[src/rtl/seg7_pkg.sv]
// Shared 7-segment constants, BCD-to-segment mapping and scanner state type.
// Segment vectors are ordered {g,f,e,d,c,b,a}, active-high.
package seg7_pkg;

    localparam logic [6:0] SEG_0    = 7'h3F;
    localparam logic [6:0] SEG_1    = 7'h06;
    localparam logic [6:0] SEG_2    = 7'h5B;
    localparam logic [6:0] SEG_3    = 7'h4F;
    localparam logic [6:0] SEG_4    = 7'h66;
    localparam logic [6:0] SEG_5    = 7'h6D;
    localparam logic [6:0] SEG_6    = 7'h7D;
    localparam logic [6:0] SEG_7    = 7'h07;
    localparam logic [6:0] SEG_8    = 7'h7F;
    localparam logic [6:0] SEG_9    = 7'h6F;
    localparam logic [6:0] SEG_DASH = 7'h40;
    localparam logic [6:0] SEG_OFF  = 7'h00;

    typedef enum logic [0:0] {
        BLANK = 1'b0,
        SCAN  = 1'b1
    } state_t;

    // Non-BCD nibbles render as a dash so bad data is visible on the glass.
    function automatic logic [6:0] bcd_to_seg(input logic [3:0] nib);
        case (nib)
            4'd0:    bcd_to_seg = SEG_0;
            4'd1:    bcd_to_seg = SEG_1;
            4'd2:    bcd_to_seg = SEG_2;
            4'd3:    bcd_to_seg = SEG_3;
            4'd4:    bcd_to_seg = SEG_4;
            4'd5:    bcd_to_seg = SEG_5;
            4'd6:    bcd_to_seg = SEG_6;
            4'd7:    bcd_to_seg = SEG_7;
            4'd8:    bcd_to_seg = SEG_8;
            4'd9:    bcd_to_seg = SEG_9;
            default: bcd_to_seg = SEG_DASH;
        endcase
    endfunction

endpackage

[src/rtl/bcd_seg7_decode.sv]
// Combinational BCD nibble to 7-segment pattern decoder.
module bcd_seg7_decode
    import seg7_pkg::*;
(
    input  logic [3:0] i_nib,
    output logic [6:0] o_seg
);

    assign o_seg = bcd_to_seg(i_nib);

endmodule

[src/rtl/bcd_display_scanner.sv]
// Time-multiplexed N-digit BCD 7-segment driver with frame-atomic loads,
// leading-zero blanking, anti-ghost gap and sticky invalid-digit flag.
module bcd_display_scanner
    import seg7_pkg::*;
#(
    parameter int DIGITS         = 4,
    parameter int DIV            = 1000,
    parameter bit SEG_ACTIVE_LOW = 1'b0,
    parameter bit AN_ACTIVE_LOW  = 1'b0
) (
    input  logic                  clk,
    input  logic                  rst,
    input  logic                  load_valid,
    output logic                  load_ready,
    input  logic [4*DIGITS-1:0]   load_data,
    input  logic [DIGITS-1:0]     load_dp,
    input  logic                  blank_lz,
    output logic [6:0]            seg,
    output logic                  dp,
    output logic [DIGITS-1:0]     an,
    output logic                  frame_done,
    output logic                  bad_digit
);

    localparam int PRE_W = $clog2(DIV);
    localparam int IDX_W = (DIGITS > 1) ? $clog2(DIGITS) : 1;
    localparam logic [PRE_W-1:0] PRE_LAST = PRE_W'(DIV - 1);
    localparam logic [IDX_W-1:0] IDX_LAST = IDX_W'(DIGITS - 1);

    state_t                r_state;
    logic [PRE_W-1:0]      r_pre;
    logic [IDX_W-1:0]      r_idx;
    logic                  r_pending;
    logic                  r_bad;
    logic [4*DIGITS-1:0]   r_disp;
    logic [DIGITS-1:0]     r_dp;
    logic [4*DIGITS-1:0]   r_shadow;
    logic [DIGITS-1:0]     r_shadow_dp;

    logic [6:0]            r_seg_p1;
    logic                  r_dp_p1;
    logic [DIGITS-1:0]     r_an_p1;
    logic                  r_fd_p1;

    logic                  w_accept;
    logic                  w_pre_last;
    logic                  w_boundary;
    logic                  w_disp_we;
    logic                  w_shadow_we;
    logic [4*DIGITS-1:0]   w_disp_nxt;
    logic [DIGITS-1:0]     w_dp_nxt;
    logic [DIGITS-1:0]     w_lz;
    logic [3:0]            w_nib;
    logic [6:0]            w_seg_dec;

    function automatic logic has_bad(input logic [4*DIGITS-1:0] v);
        has_bad = 1'b0;
        for (int i = 0; i < DIGITS; i++) begin
            if (v[4*i +: 4] > 4'd9) has_bad = 1'b1;
        end
    endfunction

    assign load_ready  = !r_pending;
    assign w_accept    = load_valid && !r_pending;
    assign w_pre_last  = (r_pre == PRE_LAST);
    assign w_boundary  = (r_state == SCAN) && w_pre_last && (r_idx == IDX_LAST);
    assign w_shadow_we = (r_state == SCAN) && !w_boundary && w_accept;

    // Display register source: direct load from BLANK, shadow or bypass at a frame boundary.
    always_comb begin
        w_disp_we  = 1'b0;
        w_disp_nxt = load_data;
        w_dp_nxt   = load_dp;
        if (r_state == BLANK) begin
            w_disp_we = w_accept;
        end else if (w_boundary) begin
            if (r_pending) begin
                w_disp_we  = 1'b1;
                w_disp_nxt = r_shadow;
                w_dp_nxt   = r_shadow_dp;
            end else begin
                w_disp_we = w_accept;
            end
        end
    end

    // Digit i is blanked when it and every more-significant nibble are zero.
    always_comb begin
        logic v_zero;
        w_lz   = '0;
        v_zero = 1'b1;
        for (int i = DIGITS - 1; i > 0; i--) begin
            v_zero  = v_zero && (r_disp[4*i +: 4] == 4'd0);
            w_lz[i] = blank_lz && v_zero;
        end
    end

    always_ff @(posedge clk or posedge rst) begin
        if (rst) begin
            r_state   <= BLANK;
            r_pre     <= '0;
            r_idx     <= '0;
            r_pending <= 1'b0;
            r_bad     <= 1'b0;
        end else begin
            if (w_disp_we && has_bad(w_disp_nxt)) r_bad <= 1'b1;
            if (r_state == BLANK) begin
                r_pre <= '0;
                r_idx <= '0;
                if (w_accept) r_state <= SCAN;
            end else begin
                if (w_pre_last) begin
                    r_pre <= '0;
                    r_idx <= (r_idx == IDX_LAST) ? '0 : r_idx + 1'b1;
                end else begin
                    r_pre <= r_pre + 1'b1;
                end
                if (w_boundary)       r_pending <= 1'b0;
                else if (w_shadow_we) r_pending <= 1'b1;
            end
        end
    end

    always_ff @(posedge clk) begin
        if (w_disp_we) begin
            r_disp <= w_disp_nxt;
            r_dp   <= w_dp_nxt;
        end
        if (w_shadow_we) begin
            r_shadow    <= load_data;
            r_shadow_dp <= load_dp;
        end
    end

    assign w_nib = r_disp[{r_idx, 2'b00} +: 4];

    bcd_seg7_decode u_dec (
        .i_nib (w_nib),
        .o_seg (w_seg_dec)
    );

    // Stage p1: registered pin drive; an is held off on the first cycle of each slot.
    always_ff @(posedge clk or posedge rst) begin
        if (rst) begin
            r_seg_p1 <= SEG_OFF;
            r_dp_p1  <= 1'b0;
            r_an_p1  <= '0;
            r_fd_p1  <= 1'b0;
        end else if (r_state == BLANK) begin
            r_seg_p1 <= SEG_OFF;
            r_dp_p1  <= 1'b0;
            r_an_p1  <= '0;
            r_fd_p1  <= 1'b0;
        end else begin
            r_seg_p1 <= w_lz[r_idx] ? SEG_OFF : w_seg_dec;
            r_dp_p1  <= r_dp[r_idx];
            r_an_p1  <= ((r_pre == '0) || w_lz[r_idx]) ? '0 : (DIGITS'(1) << r_idx);
            r_fd_p1  <= w_boundary;
        end
    end

    assign seg        = SEG_ACTIVE_LOW ? ~r_seg_p1 : r_seg_p1;
    assign dp         = SEG_ACTIVE_LOW ? ~r_dp_p1  : r_dp_p1;
    assign an         = AN_ACTIVE_LOW  ? ~r_an_p1  : r_an_p1;
    assign frame_done = r_fd_p1;
    assign bad_digit  = r_bad;

endmodule

[config.mk]
export PLATFORM = asap7
export DESIGN_NAME = bcd_display_scanner
export DESIGN_NICKNAME = d
export VERILOG_FILES = /design/src/rtl/seg7_pkg.sv /design/src/rtl/bcd_seg7_decode.sv /design/src/rtl/bcd_display_scanner.sv
export SDC_FILE = /design/constraint.sdc
export NUM_CORES = 1
export LEC_CHECK = 0
export BUFFER_PORTS_ARGS = -buffer_cell BUFx2_ASAP7_75t_R
export CORE_MARGIN = 1.2
export CORE_UTILIZATION = 25
export CORNER = TC
export CTS_CLUSTER_DIAMETER = 5
export DETAILED_ROUTE_END_ITERATION = 10
export HOLD_SLACK_MARGIN = 15.0
export PLACE_DENSITY = 0.45
export SETUP_SLACK_MARGIN = 5.0
export SYNTH_ARGS = -nofsm -noshare
export SYNTH_HDL_FRONTEND = slang
export SYNTH_SLANG_ARGS = --single-unit
[constraint.sdc]
# times in ps, capacitances in fF
create_clock -name clk -period 490 [get_ports clk]
set_input_delay 122.5 -clock clk [delete_from_list [all_inputs] [get_ports clk]]
set_output_delay 122.5 -clock clk [all_outputs]
set_load 3 [all_outputs]
[asap7_excerpts/config.mk]
# From asap7/config.mk (excerpt)
# A value set with ?= is a default, which the design's own settings replace.
export DONT_USE_CELLS          = *x1p*_ASAP7* *xp*_ASAP7*
export DONT_USE_CELLS          += SDF* ICG*
export IO_PLACER_H             ?= M4
export IO_PLACER_V             ?= M5
export PLACE_DENSITY ?= 0.60
export MIN_ROUTING_LAYER       ?= M2
export MIN_CLK_ROUTING_LAYER   ?= M4
export MAX_ROUTING_LAYER       ?= M7
[asap7_excerpts/tech.lef]
# From asap7/lef/asap7_tech_1x_201209.lef (excerpt)
LAYER M1
  TYPE ROUTING ;
  DIRECTION VERTICAL ;
  PITCH 0.036 ;
  WIDTH 0.018 ;
END M1
LAYER M2
  TYPE ROUTING ;
  DIRECTION HORIZONTAL ;
  WIDTH 0.018 ;
  PITCH 0.045 0.036 ;
END M2
LAYER M3
  TYPE ROUTING ;
  DIRECTION VERTICAL ;
  PITCH 0.036 ;
  WIDTH 0.018 ;
END M3
LAYER M4
  TYPE ROUTING ;
  DIRECTION HORIZONTAL ;
  PITCH 0.048 ;
  WIDTH 0.024 ;
END M4
LAYER M5
  TYPE ROUTING ;
  DIRECTION VERTICAL ;
  PITCH 0.048 ;
  WIDTH 0.024 ;
END M5
LAYER M6
  TYPE ROUTING ;
  DIRECTION HORIZONTAL ;
  PITCH 0.064 ;
  WIDTH 0.032 ;
END M6
LAYER M7
  TYPE ROUTING ;
  DIRECTION VERTICAL ;
  PITCH 0.064 ;
  WIDTH 0.032 ;
  TYPE ROUTING ;
  DIRECTION VERTICAL ;
END M7
# From asap7/lef/asap7sc7p5t_28_R_1x_220121a.lef (excerpt)
SITE asap7sc7p5t
  CLASS CORE ;
  SIZE 0.054 BY 0.270 ;
END asap7sc7p5t
[asap7_excerpts/setRC.tcl]
# From asap7/setRC.tcl (excerpt)
# kohm/um and fF/um, for estimates until the routed wires are extracted.
set_layer_rc -layer M2 -resistance 4.62311E-02 -capacitance 1.84542E-01
set_layer_rc -layer M3 -resistance 3.63251E-02 -capacitance 1.53955E-01
set_layer_rc -layer M4 -resistance 2.03083E-02 -capacitance 1.89434E-01
set_layer_rc -layer M5 -resistance 1.93005E-02 -capacitance 1.71593E-01
set_layer_rc -layer M6 -resistance 1.18619E-02 -capacitance 1.76146E-01
set_layer_rc -layer M7 -resistance 1.25311E-02 -capacitance 1.47030E-01
set_wire_rc -signal -resistance 3.23151E-02 -capacitance 1.73323E-01
set_wire_rc -clock -resistance 5.13971E-02 -capacitance 1.44549E-01
[asap7_excerpts/cells.lib]
/* Excerpt of the cell library that the flow read, with its values unchanged. It holds, for a
   selection of cell families, the type with the most total area after synthesis of run 1. Some
   cells of the worst setup path after synthesis of run 1 are included. Delay tables are given for
   some arcs of that path. Further tables are examples, with their first few index points only.
   Units and nominal conditions, the same in each file, are given once. Everything else is left out.
   */
/* asap7/lib/NLDM/asap7sc7p5t_AO_RVT_TT_nldm_211120.lib.gz */
library (asap7sc7p5t_AO_RVT_TT_nldm_211120) {
  delay_model : table_lookup;
  capacitive_load_unit (1,ff);
  leakage_power_unit : "1pW";
  time_unit : "1ps";
  voltage_unit : "1V";
  nom_temperature : 25;
  nom_voltage : 0.7;
  operating_conditions (PVT_0P7V_25C) {
    process : 1;
    temperature : 25;
    voltage : 0.7;
  }
  cell (AOI21x1_ASAP7_75t_R) {
    area : 0.11664;
    leakage_power () {
      value : 126.959;
    }
    pin (Y) {
      direction : output;
      function : "(!A1 * !B) + (!A2 * !B)";
    }
    pin (A1) {
      direction : input;
      capacitance : 1.11252;
    }
    pin (A2) {
      direction : input;
      capacitance : 0.963289;
    }
    pin (B) {
      direction : input;
      capacitance : 1.13437;
    }
  }
}
/* asap7/lib/NLDM/asap7sc7p5t_INVBUF_RVT_TT_nldm_220122.lib.gz */
library (asap7sc7p5t_INVBUF_RVT_TT_nldm_211120) {
  lu_table_template (delay_template_7x7_x1) {
    variable_1 : input_net_transition;
    variable_2 : total_output_net_capacitance;
  }
  cell (BUFx6f_ASAP7_75t_R) {
    area : 0.1458;
    pin (Y) {
      direction : output;
      function : "A";
      timing () {
        related_pin : "A";
        timing_sense : positive_unate;
        timing_type : combinational;
        cell_fall (delay_template_7x7_x1) {
          index_1 ("5, 10, 20, 40, 80, 160, 320");
          index_2 ("2.88, 5.76, 11.52, 23.04, 46.08, 92.16, 184.32");
          values ( \
            "15.8558, 18.1043, 21.8641, 28.5753, 41.4033, 66.7055, 117.228", \
            "17.6858, 19.9362, 23.7036, 30.4251, 43.2495, 68.5685, 119.083", \
            "21.2604, 23.4789, 27.2467, 33.9522, 46.7578, 72.028, 122.543", \
            "27.2737, 29.6023, 33.501, 40.2615, 53.0502, 78.4474, 128.971", \
            "35.5785, 38.1133, 42.1747, 49.1103, 61.9839, 87.2891, 137.748", \
            "46.8189, 49.6562, 54.0969, 61.3466, 74.2953, 99.6163, 150.213", \
            "62.2754, 65.5446, 70.569, 78.3292, 91.6669, 116.761, 167" \
          );
        }
      }
    }
    pin (A) {
      direction : input;
      capacitance : 1.20287;
    }
  }
}
/* asap7/lib/NLDM/asap7sc7p5t_OA_RVT_TT_nldm_211120.lib.gz */
library (asap7sc7p5t_OA_RVT_TT_nldm_211120) {
  cell (OA211x2_ASAP7_75t_R) {
    area : 0.11664;
    leakage_power () {
      value : 158.446;
    }
    pin (Y) {
      direction : output;
      function : "(A1 * B * C) + (A2 * B * C)";
    }
    pin (A1) {
      direction : input;
      capacitance : 0.488092;
    }
    pin (A2) {
      direction : input;
      capacitance : 0.516908;
    }
    pin (B) {
      direction : input;
      capacitance : 0.393812;
    }
    pin (C) {
      direction : input;
      capacitance : 0.404454;
    }
  }
}
/* asap7/lib/NLDM/asap7sc7p5t_SEQ_RVT_TT_nldm_220123.lib */
library (asap7sc7p5t_SEQ_RVT_TT_nldm_220123) {
  power_lut_template (passive_power_template_7x1) {
    variable_1 : input_transition_time;
  }
  cell (DFFHQNx1_ASAP7_75t_R) {
    area : 0.2916;
    leakage_power () {
      value : 229.737;
    }
    pin (QN) {
      direction : output;
      function : "IQN";
    }
    pin (CLK) {
      direction : input;
      capacitance : 0.474736;
      internal_power () {
        when : "(!D * !QN)";
        fall_power (passive_power_template_7x1) {
          index_1 ("5, 10, 20");
          values ( \
            "0.573837, 0.570405, 0.564506" \
          );
        }
      }
    }
    pin (D) {
      direction : input;
      capacitance : 0.558822;
    }
    ff (IQN,IQNN) {
      clocked_on : "CLK";
      next_state : "!D";
    }
  }
}
/* asap7/lib/NLDM/asap7sc7p5t_SIMPLE_RVT_TT_nldm_211120.lib.gz */
library (asap7sc7p5t_SIMPLE_RVT_TT_nldm_211120) {
  lu_table_template (delay_template_7x7_x1) {
    variable_1 : input_net_transition;
    variable_2 : total_output_net_capacitance;
  }
  cell (NAND2x1_ASAP7_75t_R) {
    area : 0.08748;
    leakage_power () {
      value : 91.2355;
    }
    pin (Y) {
      direction : output;
      function : "(!A) + (!B)";
    }
    pin (A) {
      direction : input;
      capacitance : 0.990183;
    }
    pin (B) {
      direction : input;
      capacitance : 0.990331;
    }
  }
  cell (NOR2x1_ASAP7_75t_R) {
    area : 0.08748;
    pin (Y) {
      direction : output;
      function : "(!A * !B)";
      timing () {
        related_pin : "B";
        timing_sense : negative_unate;
        timing_type : combinational;
        cell_rise (delay_template_7x7_x1) {
          index_1 ("5, 10, 20, 40, 80, 160, 320");
          index_2 ("0.72, 1.44, 2.88, 5.76, 11.52, 23.04, 46.08");
          values ( \
            "8.21993, 11.1629, 16.8677, 28.0452, 50.4656, 95.2178, 184.709", \
            "9.71345, 12.7294, 18.3724, 29.6078, 52.0548, 96.8005, 186.4", \
            "12.2779, 15.8252, 21.623, 32.8967, 55.2697, 99.886, 189.438", \
            "15.6756, 20.4139, 27.8606, 39.4473, 61.8779, 106.531, 195.971", \
            "19.9003, 26.358, 36.3008, 51.8688, 75.5422, 120.47, 208.914", \
            "25.2662, 33.8815, 47.4124, 68.0857, 99.8104, 147.629, 237.408", \
            "31.9081, 43.0836, 61.2083, 89.1961, 132.093, 195.567, 292.277" \
          );
        }
      }
    }
    pin (A) {
      direction : input;
      capacitance : 1.00136;
    }
    pin (B) {
      direction : input;
      capacitance : 1.01718;
    }
  }
  cell (OR3x2_ASAP7_75t_R) {
    area : 0.10206;
    pin (Y) {
      direction : output;
      function : "(A) + (B) + (C)";
      timing () {
        related_pin : "A";
        timing_sense : positive_unate;
        timing_type : combinational;
        cell_fall (delay_template_7x7_x1) {
          index_1 ("5, 10, 20, 40, 80, 160, 320");
          index_2 ("1.44, 2.88, 5.76, 11.52, 23.04, 46.08, 92.16");
          values ( \
            "32.7039, 36.8597, 43.4766, 54.4898, 74.2525, 112.086, 187.126", \
            "33.7631, 37.9103, 44.5326, 55.5677, 75.3461, 113.181, 188.191", \
            "36.3587, 40.5017, 47.1283, 58.1856, 77.9579, 115.821, 190.845", \
            "42.4764, 46.6006, 53.2146, 64.2504, 84.0302, 121.874, 196.896", \
            "52.5045, 56.7362, 63.5344, 74.794, 94.5942, 132.389, 207.349", \
            "66.9713, 71.4375, 78.422, 89.8172, 109.93, 147.933, 222.669", \
            "87.2224, 92.1889, 99.6189, 111.441, 131.646, 169.746, 245.161" \
          );
        }
      }
    }
    pin (A) {
      direction : input;
      capacitance : 0.59146;
    }
    pin (B) {
      direction : input;
      capacitance : 0.551112;
    }
    pin (C) {
      direction : input;
      capacitance : 0.58047;
    }
  }
}
======== The excerpt's cells in the synthesized netlist of run 1 ========
cells by type
  cell                           count  total area (µm²)
  DFFHQNx1                       40     11.664
  OA211x2                        31     3.616
  NAND2x1                        35     3.062
  AOI21x1                        24     2.799
  NOR2x1                         24     2.100
  BUFx6f                         4      0.583
  OR3x2                          1      0.102
  types not in the excerpt (26)  180    24.305
  total                          339    48.231

======== Cell delays on the worst setup path before layout of run 1 ========
OpenSTA, ideal clock, no wires.
start of the path
  path kind ............................... register -> register
  launch clock arrival .................... 0.0 ps
arc by arc
  cell         pins       edges         input transition (ps)  fanout  load (fF)  arc delay (ps)
  DFFASRHQNx1  CLK to QN  rise to fall  0.0                    5       3.67       69.2
  OR3x2        A to Y     fall to fall  43.2                   6       3.64       49.2
  OR5x2        D to Y     fall to fall  22.4                   5       3.88       66.6
  OR2x6        A to Y     fall to fall  29.3                   5       3.29       33.1
  AND4x2       D to Y     fall to fall  12.1                   1       1.20       20.5
  BUFx6f       A to Y     fall to fall  8.5                    5       5.63       19.3
  BUFx6f       A to Y     fall to fall  11.1                   10      10.15      23.2
  NOR2x1       B to Y     fall to rise  16.2                   1       0.57       10.6
  AO21x2       B to Y     rise to rise  12.7                   1       0.56       16.3
at the end point
  data arrival time ....................... 307.9 ps
  required time ........................... 472.9 ps
  setup slack ............................. 165.0 ps

==> results.json, run 1 <==
{
  "routabilityCongestion": 0.5271,
  "ys.flop_type": "DFFHQNx1",
  "core_area_sq_um": 186.6,
  "wl_m2_um": 412,
  "p_seq_share_pct": 51.0,
  "timing.final.crit_share_pct": 79.00,
  "r2r_end": "r_disp[7]",
  "via_per_inst": 6.006,
  "worst_pin_slew_ps": 236.6,
  "endpoint_kind": "flip-flop",
  "grt.total_usage_pct": 4.304,
  "htree_levels": 3,
  "post_cts.repair.setup_buffers": 0,
  "routedWlPerCell_um": 1.758,
  "r2r_cells": 5,
  "area_delta_synth_final_pct": 14.60,
  "cpMaxStageDelayCell": "AO22x1",
  "combPwrFrac_pct": 31.6,
  "worst-path-buf-inv": 0,
  "drive_above_1_share_pct": 34.90,
  "path_class": "reg2reg",
  "max_clock_freq_mhz": 2583,
  "cts_hold_buf": 0,
  "vias": 3027,
  "finalHoldViolCount": 0,
  "hold_ws_ps": 53.05,
  "hold_start": "r_dp[3]",
  "drt_iter0_markers": 78,
  "skew_ps": 4.388,
  "path_cells": "OR3x2, OR5x2, OR2x6, AO22x1, AOI21x1",
  "drc": 0,
  "nets": 424,
  "syn_inst": 339,
  "synth-seq-cells": 68,
  "fill_cells": 874,
  "grt_setup_unrepaired": "false",
  "slew_headroom_pct": 26.05,
  "clk_path_buf_depth": 2,
  "start_util_pct": 25.84,
  "netSwitchingFraction_pct": 31.57,
  "cap_violations": 0,
  "wl_m4_um": 57,
  "p_int_uw": 418.6,
  "path_delay_family": "simple AND/OR/NAND/NOR gates",
  "cts.sink_count": 68,
  "yosys_warnings": 1,
  "min_to": "r_dp[3]",
  "finalMaxSlewViolations": 0,
  "seq_area_frac_synth_pct": 46.19,
  "dp_hpwl_um": 668.7,
  "p_per_area_nw_per_um2": 11070,
  "synthDistinctLibCells": 33,
  "peakVddDrop_mv": 1.588,
  "fp.dieH_um": 16.29,
  "startpoint_type": "flip-flop",
  "top_layer_used": "M5",
  "critPathArrivalTime_ps": 431,
  "ios": 39,
  "syn_area_sq_um": 48.23,
  "whs_path_depth": 1,
  "leakagePower_uw": 0.04190,
  "avgSynthCellArea_sq_um": 0.1423,
  "cp_data_required_time_ps": 534,
  "p_sw_uw": 193.1,
  "overflow": 0,
  "cts_tree": "built",
  "slowest_delay_ps": 98,
  "setup_viol": 0,
  "port_buffers": 38,
  "reg2reg_slack_ps": 103,
  "cp_max_fo": 20,
  "antenna_left": 0,
  "clock_latency_ps": 63,
  "min_path_type": "reg2reg",
  "cts_buffers": 9,
  "num_antenna_cells": 0,
  "layout_common_cells": "40 x BUFx2, 40 x DFFHQNx1, 35 x NAND2x1, 31 x OA211x2, 29 x INVx1",
  "postSynth.asyncResetShare_pct": 41.18,
  "cts-root-buf": "BUFx4",
  "grt_max_degree": 41,
  "r2r_start": "r_pre[0]",
  "die_w_um": 16.29,
  "grt_pass1_vias": 2840,
  "status": "completed",
  "dieArea_sq_um": 265.3,
  "firstDrtPassIters": 4,
  "fin_tns_setup_ps": 0,
  "post_cts_resized": 0,
  "grt_pass1_wl_um": 1430,
  "rows": 50,
  "wl_um": 886,
  "dr_wl_m3_um": 382,
  "power.share.clock_pct": 17.4,
  "cts.clk_slew.worst_paths_ps": 22,
  "finalCriticalPeriod_ps": 387.1
}
worst max-delay path by stage:
stage | startpoint | end | slack, ps | depth (start not counted)
floorplan | r_pre[0] | r_shadow[15] | 165 | 8
global placement | r_pre[0] | r_disp[1] | 120 | 5
CTS | r_pre[0] | r_disp[7] | 102 | 5
detailed placement | r_pre[0] | r_disp[9] | 113 | 5
global route | r_pre[0] | r_disp[7] | 88 | 5
finish | r_pre[0] | r_disp[7] | 103 | 5
final cells by class:
cell class / instances / area, sq um / area share [%]
Tie cell: 28 / 1.225 / 2.216
Clock buffer: 13 / 1.385 / 2.506
Sequential cell: 68 / 22.28 / 40.31
Timing Repair Buffer: 41 / 3.091 / 5.592
Tap cell: 100 / 2.916 / 5.276
Multi-Input combinational cell: 223 / 22.96 / 41.55
Inverter: 29 / 1.268 / 2.295
Clock inverter: 2 / 0.1458 / 0.2638
layer usage:
layer / global-route usage (%) / vias to the layer above
M2: 10.26 / 1639
M7: 0 / -
M5: 1.958 / 0
M1: - / 1256
M4: 1.601 / 28
M6: 0 / 0
M3: 7.437 / 104
per-stage QoR:
stage	setup slack, ps	util [%]	total power, uW	cell area (sq um)	instances
finish	102.9	29.62	611.7	55.27	504
global placement	120.5	28.80	511.0	53.74	489
global route	88.48	29.62	637.8	55.27	504
floorplan	165.0	-	481.1	49.41	366
CTS	102.1	29.62	618.0	55.27	504
detailed placement	113.4	28.80	513.4	53.74	489
kinds of logic after synthesis:
group | synth area share [%]
compound gates | 24.82
xor+xnor | 2.328
fa+ha+maj | 0.2721
buf+inv | 6.106
flops | 46.19
other cells | 0.09069
simple gates | 20.19
synth_stat cells (2+ instances only):
cell          n  area (sq um)
NAND2x1      35         3.062
AO21x1       14         1.225
DFFHQNx1     40         11.66
OA21x2        7        0.7144
OR2x2         5        0.4374
AOI21x1      24         2.799
AND4x1        6        0.6124
OA211x2      31         3.616
AND5x1        3        0.3499
AND3x1        7        0.6124
AO21x2       19         1.939
BUFx2        11        0.8019
NOR2x1       24         2.100
DFFASRHQNx1  28         10.61
XOR2x2        4        0.6415
OR4x1         3        0.3062
AND2x2       11        0.9623
BUFx6f        4        0.5832
XNOR2x2       3        0.4811
OAI21x1      12         1.400
INVx1        29         1.268
BUFx3         2        0.1750
OR3x1         7        0.6124
sequential cells by signal, indices dropped and copies added (netlist names), 2 cells and up:
register     cells
r_dp             4
seg              7
r_idx            2
r_pre           10
an               4
r_shadow        16
r_disp          16
r_shadow_dp      4
power by group through the flow:
stage               registers, uW  clock network (uW)  logic [uW]
CTS                           313                 110         195
global route                  317                 116         204
detailed placement            319                   0         194
global placement              319                   0         192
floorplan                     311                   0         170
finish                        312                 106         193
No activity file was read; power rests on OpenSTA's default activity.
==> inputs of run 2 (changes only) <==
- ABC_AREA: unset -> 1
- PLACE_DENSITY: 0.45 -> 0.44
- clock period: 490 -> 365 ps (I/O delays scaled with it)
==> run 2 against run 1 <==
- worst hold slack worse by 6.2 ps
- critical path type unchanged
- highest routed layer unchanged
- total power up 33%
- sequential power grew 25%
- combinational power up 41%
- first-iteration DRC count rose by 31%
- wire length grew 8.1%
- register-to-register slack got worse by 64 ps
==> results.json, run 2 <==
{
  "status": "completed",
  "drc": 0,
  "critPathArrivalTime_ps": 385,
  "dieArea_sq_um": 282.8,
  "start_util_pct": 25.77,
  "skew_ps": 3.930,
  "timing.final.crit_share_pct": 89.37,
  "fp.dieH_um": 16.82,
  "worst_pin_slew_ps": 101.1,
  "grt_pass1_wl_um": 1568,
  "startpoint_type": "flip-flop",
  "seq_area_frac_synth_pct": 42.87,
  "cts.sink_count": 68,
  "grt_setup_unrepaired": "false",
  "routabilityCongestion": 0.5152,
  "postSynth.asyncResetShare_pct": 41.18,
  "synth.largest_area_cell": "DFFHQNx1",
  "leakagePower_uw": 0.04456,
  "cp_data_required_time_ps": 424,
  "rows": 52,
  "finalHoldViolCount": 0,
  "antenna_left": 0,
  "max_clock_freq_mhz": 3065,
  "ios": 39,
  "routedWlPerCell_um": 1.678,
  "wl_um": 958,
  "cts-root-buf": "BUFx4",
  "r2r_start": "r_pre[0]",
  "setup_viol": 0,
  "clk_path_buf_depth": 2,
  "min_path_type": "in2reg",
  "cts_tree": "built",
  "syn_inst": 389,
  "yosys-top-cells-count": "59 x AO21x1, 56 x INVx1, 50 x NOR2x1",
  "core_area_sq_um": 201.7,
  "drt_iter0_markers": 102,
  "post_cts.repair.setup_buffers": 0,
  "reg.largest.list": "r_disp: 16 flops, r_shadow: 16 flops, r_pre: 10 flops",
  "ys.flop_type": "DFFHQNx1",
  "vias": 3294,
  "clock_latency_ps": 63,
  "firstDrtPassIters": 4,
  "synth_area_leaders": "DFFHQNx1 22%, DFFASRHQNx1 20%, AO21x1 9.9%",
  "syn_area_sq_um": 51.96,
  "via_per_inst": 5.769,
  "cts.clk_slew.worst_paths_ps": 22,
  "synth-seq-cells": 68,
  "cts_hold_buf": 0,
  "htree_levels": 3,
  "cap_violations": 0,
  "post_cts_resized": 0,
  "path_class": "reg2reg",
  "avgSynthCellArea_sq_um": 0.1336,
  "endpoint_kind": "flip-flop",
  "grt_pass1_vias": 3155,
  "grt.total_usage_pct": 4.382,
  "slew_headroom_pct": 68.40,
  "nets": 486,
  "peakVddDrop_mv": 2.441,
  "final_common_cell": "AO21x1",
  "finalMaxSlewViolations": 0,
  "synth.top_cell.area_share_pct": 22.45,
  "cts_buffers": 9,
  "startpoint": "r_pre[0]",
  "synthDistinctLibCells": 35,
  "dp_hpwl_um": 728.5,
  "grt_max_degree": 42,
  "overflow": 0,
  "die_w_um": 16.82,
  "hold_start": "load_valid",
  "finalCriticalPeriod_ps": 326.2,
  "post-route-util_pct": 29.84,
  "drive_above_1_share_pct": 25.27,
  "fin_tns_setup_ps": 0,
  "p_per_area_nw_per_um2": 13540,
  "port_buffers": 38,
  "yosys_warnings": 1,
  "layout_common_cells": "59 x AO21x1, 56 x INVx1, 50 x NOR2x1, 40 x BUFx2, 40 x DFFHQNx1",
  "yosysMostFrequentCell": "AO21x1",
  "area_delta_synth_final_pct": 15.83,
  "num_antenna_cells": 0,
  "cp_max_fo": 41
}
-- run 2: through the flow --
step | hold WS, ps | std cells | cell area [sq um] | setup WS (ps) | total power (uW)
floorplan | 53.50 | 416 | 53.14 | 60.62 | 627.8
global placement | 56.20 | 552 | 58.19 | 24.82 | 671.7
detailed placement | 56.59 | 552 | 58.19 | 18.58 | 671.5
CTS | 43.22 | 568 | 59.87 | 20.74 | 823.5
global route | 41.77 | 571 | 60.19 | 26.05 | 848.9
finish | 46.85 | 571 | 60.19 | 38.79 | 815.2
-- run 2: area by class of cell --
cell class                 instances  area (sq um)
clock buffer                      13         1.443
clock inverter                     3        0.2333
fill                             955         141.5
inverter                          61         2.770
multi-input combinational        242         25.09
sequential                        68         22.28
tap                              104         3.033
tie                               28         1.225
timing repair buffer              52         4.112
-- run 2: cell families (layout without fill, tap and decap cells) --
family / count (synthesis) / count (layout) / synth area share (%)
AOI/OAI and AO/OA: 112 / 112 / 22.05
buffers and inverters: 78 / 129 / 8.754
DFF: 68 / 68 / 42.87
other: 1 / 28 / 0.08418
and+or+nand+nor: 130 / 130 / 26.23
-- run 2: final timing paths --
| kind | endpoint | slack, ps | cells after the start |
|---|---|---|---|
| max in group asynchronous | r_pre[7] | 276 | 3 |
| min in group asynchronous | bad_digit | 57 | 3 |
| hold reg to reg | bad_digit | 56 | 1 |
| setup reg to reg | r_shadow[0] | 39 | 8 |
| setup / recovery | r_shadow[0] | 39 | 8 |
| hold / removal | r_state | 47 | 2 |
-- run 2: routing by layer --
layer | GRT usage (%) | routed length [um] | share of wire [%] | up-vias
M1 | - | - | - | 1368
M2 | 10.85 | 464 | 48 | 1786
M3 | 7.217 | 401 | 42 | 113
M4 | 1.635 | 53 | 5.5 | 27
M5 | 1.998 | 38 | 4.0 | 0
M6 | 0 | 0 | 0 | 0
M7 | 0 | 0 | 0 | -
-- run 2: critical path, cell delays in order, from the launching register on --
cell and delay, ps:
DFFASRHQNx1 72, NOR2x2 28, NAND3x2 26, INVx1 27
NAND3x2 34, AND3x1 34, BUFx6f 31, NOR2x1 21
AO21x1 25
-- run 2: power breakdown --
part	internal (uW)	switching, uW	total [uW]
logic	136	136	272
clock network	73.5	80.5	154
registers	332	56.8	389
total	542	273	815
==> inputs of run 3 (changes only) <==
- CORE_UTILIZATION: 25 -> 59
- PLACE_DENSITY: 0.44 -> 0.83
==> run 3 against run 2 <==
- non-clock buffer count fell by 3
- via count rose by 0.24%
- die area fell by 51%
- combinational power barely moved
- cell count fell by 6.8%
- wire length fell by 12%
- critical path depth rose by 1
- sequential power barely moved
- fmax fell by 5.8%
==> results.json, run 3 (synthesis results as in run 2) <==
{
  "grt_setup_unrepaired": "false",
  "p_per_area_nw_per_um2": 13800,
  "worst_pin_slew_ps": 96.89,
  "min_path_type": "in2reg",
  "cts_tree": "built",
  "setup_viol": 0,
  "critPathArrivalTime_ps": 412,
  "power.share.clock_pct": 18.5,
  "grt.total_usage_pct": 7.981,
  "r2r_cells": 9,
  "cp_max_fo": 41,
  "via_per_inst": 6.207,
  "reg2reg_slack_ps": 19,
  "multi_input_area_sq_um": 25.09,
  "startpoint_type": "flip-flop",
  "htree_levels": 3,
  "cts.sink_count": 68,
  "ios": 39,
  "fill_cells": 439,
  "fp.dieH_um": 11.78,
  "cap_violations": 0,
  "dieArea_sq_um": 138.9,
  "routedWlPerCell_um": 1.579,
  "post-route-util_pct": 68.58,
  "finalMaxSlewViolations": 0,
  "wl_um": 840,
  "min_to": "r_state",
  "clk_path_buf_depth": 2,
  "overflow": 0,
  "ff_latch_area_sq_um": 22.28,
  "cts-root-buf": "BUFx2",
  "startpoint": "r_pre[6]",
  "cts_buffers": 9,
  "grt_max_degree": 42,
  "path_class": "reg2reg",
  "timing.final.crit_share_pct": 94.87,
  "hold_start": "load_valid",
  "skew_ps": 6.090,
  "endpoint_kind": "flip-flop",
  "num_antenna_cells": 0,
  "p_seq_share_pct": 47.7,
  "grt_pass1_wl_um": 1434,
  "layout_common_cells": "59 x AO21x1, 55 x INVx1, 50 x NOR2x1, 47 x BUFx2, 40 x DFFHQNx1",
  "reg.largest.list": "r_disp: 16 flops, r_shadow: 16 flops, r_pre: 10 flops",
  "grt_pass1_vias": 3089,
  "die_w_um": 11.78,
  "hold_ws_ps": 40.43,
  "drt_iter0_markers": 110,
  "final_common_cell": "AO21x1",
  "routabilityCongestion": 0.5821,
  "nets": 483,
  "power_uw": 811.7,
  "vias": 3302,
  "fin_tns_setup_ps": 0,
  "whs_path_depth": 2,
  "cts.clk_slew.worst_paths_ps": 38,
  "drc": 0,
  "cp_data_required_time_ps": 431,
  "r2r_end": "r_shadow_dp[1]",
  "status": "completed",
  "leakagePower_uw": 0.04378,
  "start_util_pct": 60.59,
  "clock_latency_ps": 66,
  "dp_hpwl_um": 643,
  "max_clock_freq_mhz": 2888,
  "cts_hold_buf": 0,
  "drive_above_1_share_pct": 25.00,
  "peakVddDrop_mv": 3.715,
  "area_delta_synth_final_pct": 13.19,
  "p_int_uw": 528.1,
  "slew_headroom_pct": 69.72,
  "port_buffers": 38,
  "finalCriticalPeriod_ps": 346.3,
  "netSwitchingFraction_pct": 34.94,
  "antenna_left": 0,
  "combPwrFrac_pct": 33.8,
  "core_area_sq_um": 85.76,
  "finalHoldViolCount": 0,
  "rows": 34,
  "firstDrtPassIters": 4,
  "r2r_start": "r_pre[6]",
  "p_sw_uw": 283.6
}
run 3: cell types whose count changed in the layout (fill, tap and decap cells not counted):
cell,before,now
BUFx24,0,1
INVx2,4,5
BUFx2,40,47
INVx3,2,3
INVx4,2,1
BUFx10,1,0
BUFx3,12,10
BUFx4,9,0
INVx5,0,2
INVx6,0,1
INVx1,56,55
BUFx6f,2,0
run 3: how the worst max path moves through the flow:
stage / end / slack, ps / cells past startpoint
after floorplan: bad_digit / 61 / 11
after global placement: r_shadow_dp[3] / 27 / 8
after detailed placement: r_shadow_dp[1] / 22 / 9
after CTS: r_shadow_dp[1] / 15 / 9
after global routing: r_disp[9] / 5 / 9
final: r_shadow_dp[1] / 19 / 9
run 3: what timing repair did:
action                                  4_1_cts  5_1_grt
endpoints found under the setup margin        0       24
gates resized for setup                       0        2
setup buffers                                 0        0
run 3: routing by layer:
layer | vias to the layer above | wire, um | part of all wire, % | global-route usage [%]
M1 | 1363 | - | - | -
M2 | 1749 | 322 | 38 | 18.49
M3 | 167 | 407 | 48 | 15.58
M4 | 23 | 81 | 9.6 | 2.257
M5 | 0 | 29 | 3.5 | 2.839
M6 | 0 | 0 | 0 | 0
M7 | - | 0 | 0 | 0
run 3: area by class of cell:
type                    count  area share, %
inverters                  61          4.735
flip-flops and latches     68          37.88
multi-input cells         242          42.66
repair buffers             49          6.495
clock buffers              10          1.859
clock inverters             6         0.9172
well taps                  68          3.371
tie cells                  28          2.082
run 3: critical path: stages, from the launching register on:
cell         delay, ps
DFFASRHQNx1         89
NOR2x1              21
NAND2x1             21
NOR2x1              26
NAND3x2             20
BUFx3               37
AND3x1              33
BUFx8               36
NOR2x1              21
AO21x1              25
run 3: power by group through the flow:
stage               Combinational [uW]  Clock (uW)  Sequential (uW)
CTS                                275         151              387
global placement                   270           0              395
detailed placement                 274           0              396
finish                             275         150              387
floorplan                          236           0              392
global route                       289         159              392
run 3: stage by stage:
| step | area [sq um] | setup slack (ps) | cells |
|---|---|---|---|
| detailed placement | 57.14 | 22.35 | 516 |
| floorplan | 53.14 | 60.62 | 416 |
| global placement | 57.14 | 27.37 | 516 |
| finish | 58.82 | 18.71 | 532 |
| CTS | 58.77 | 15.07 | 532 |
| global route | 58.82 | 5.400 | 532 |
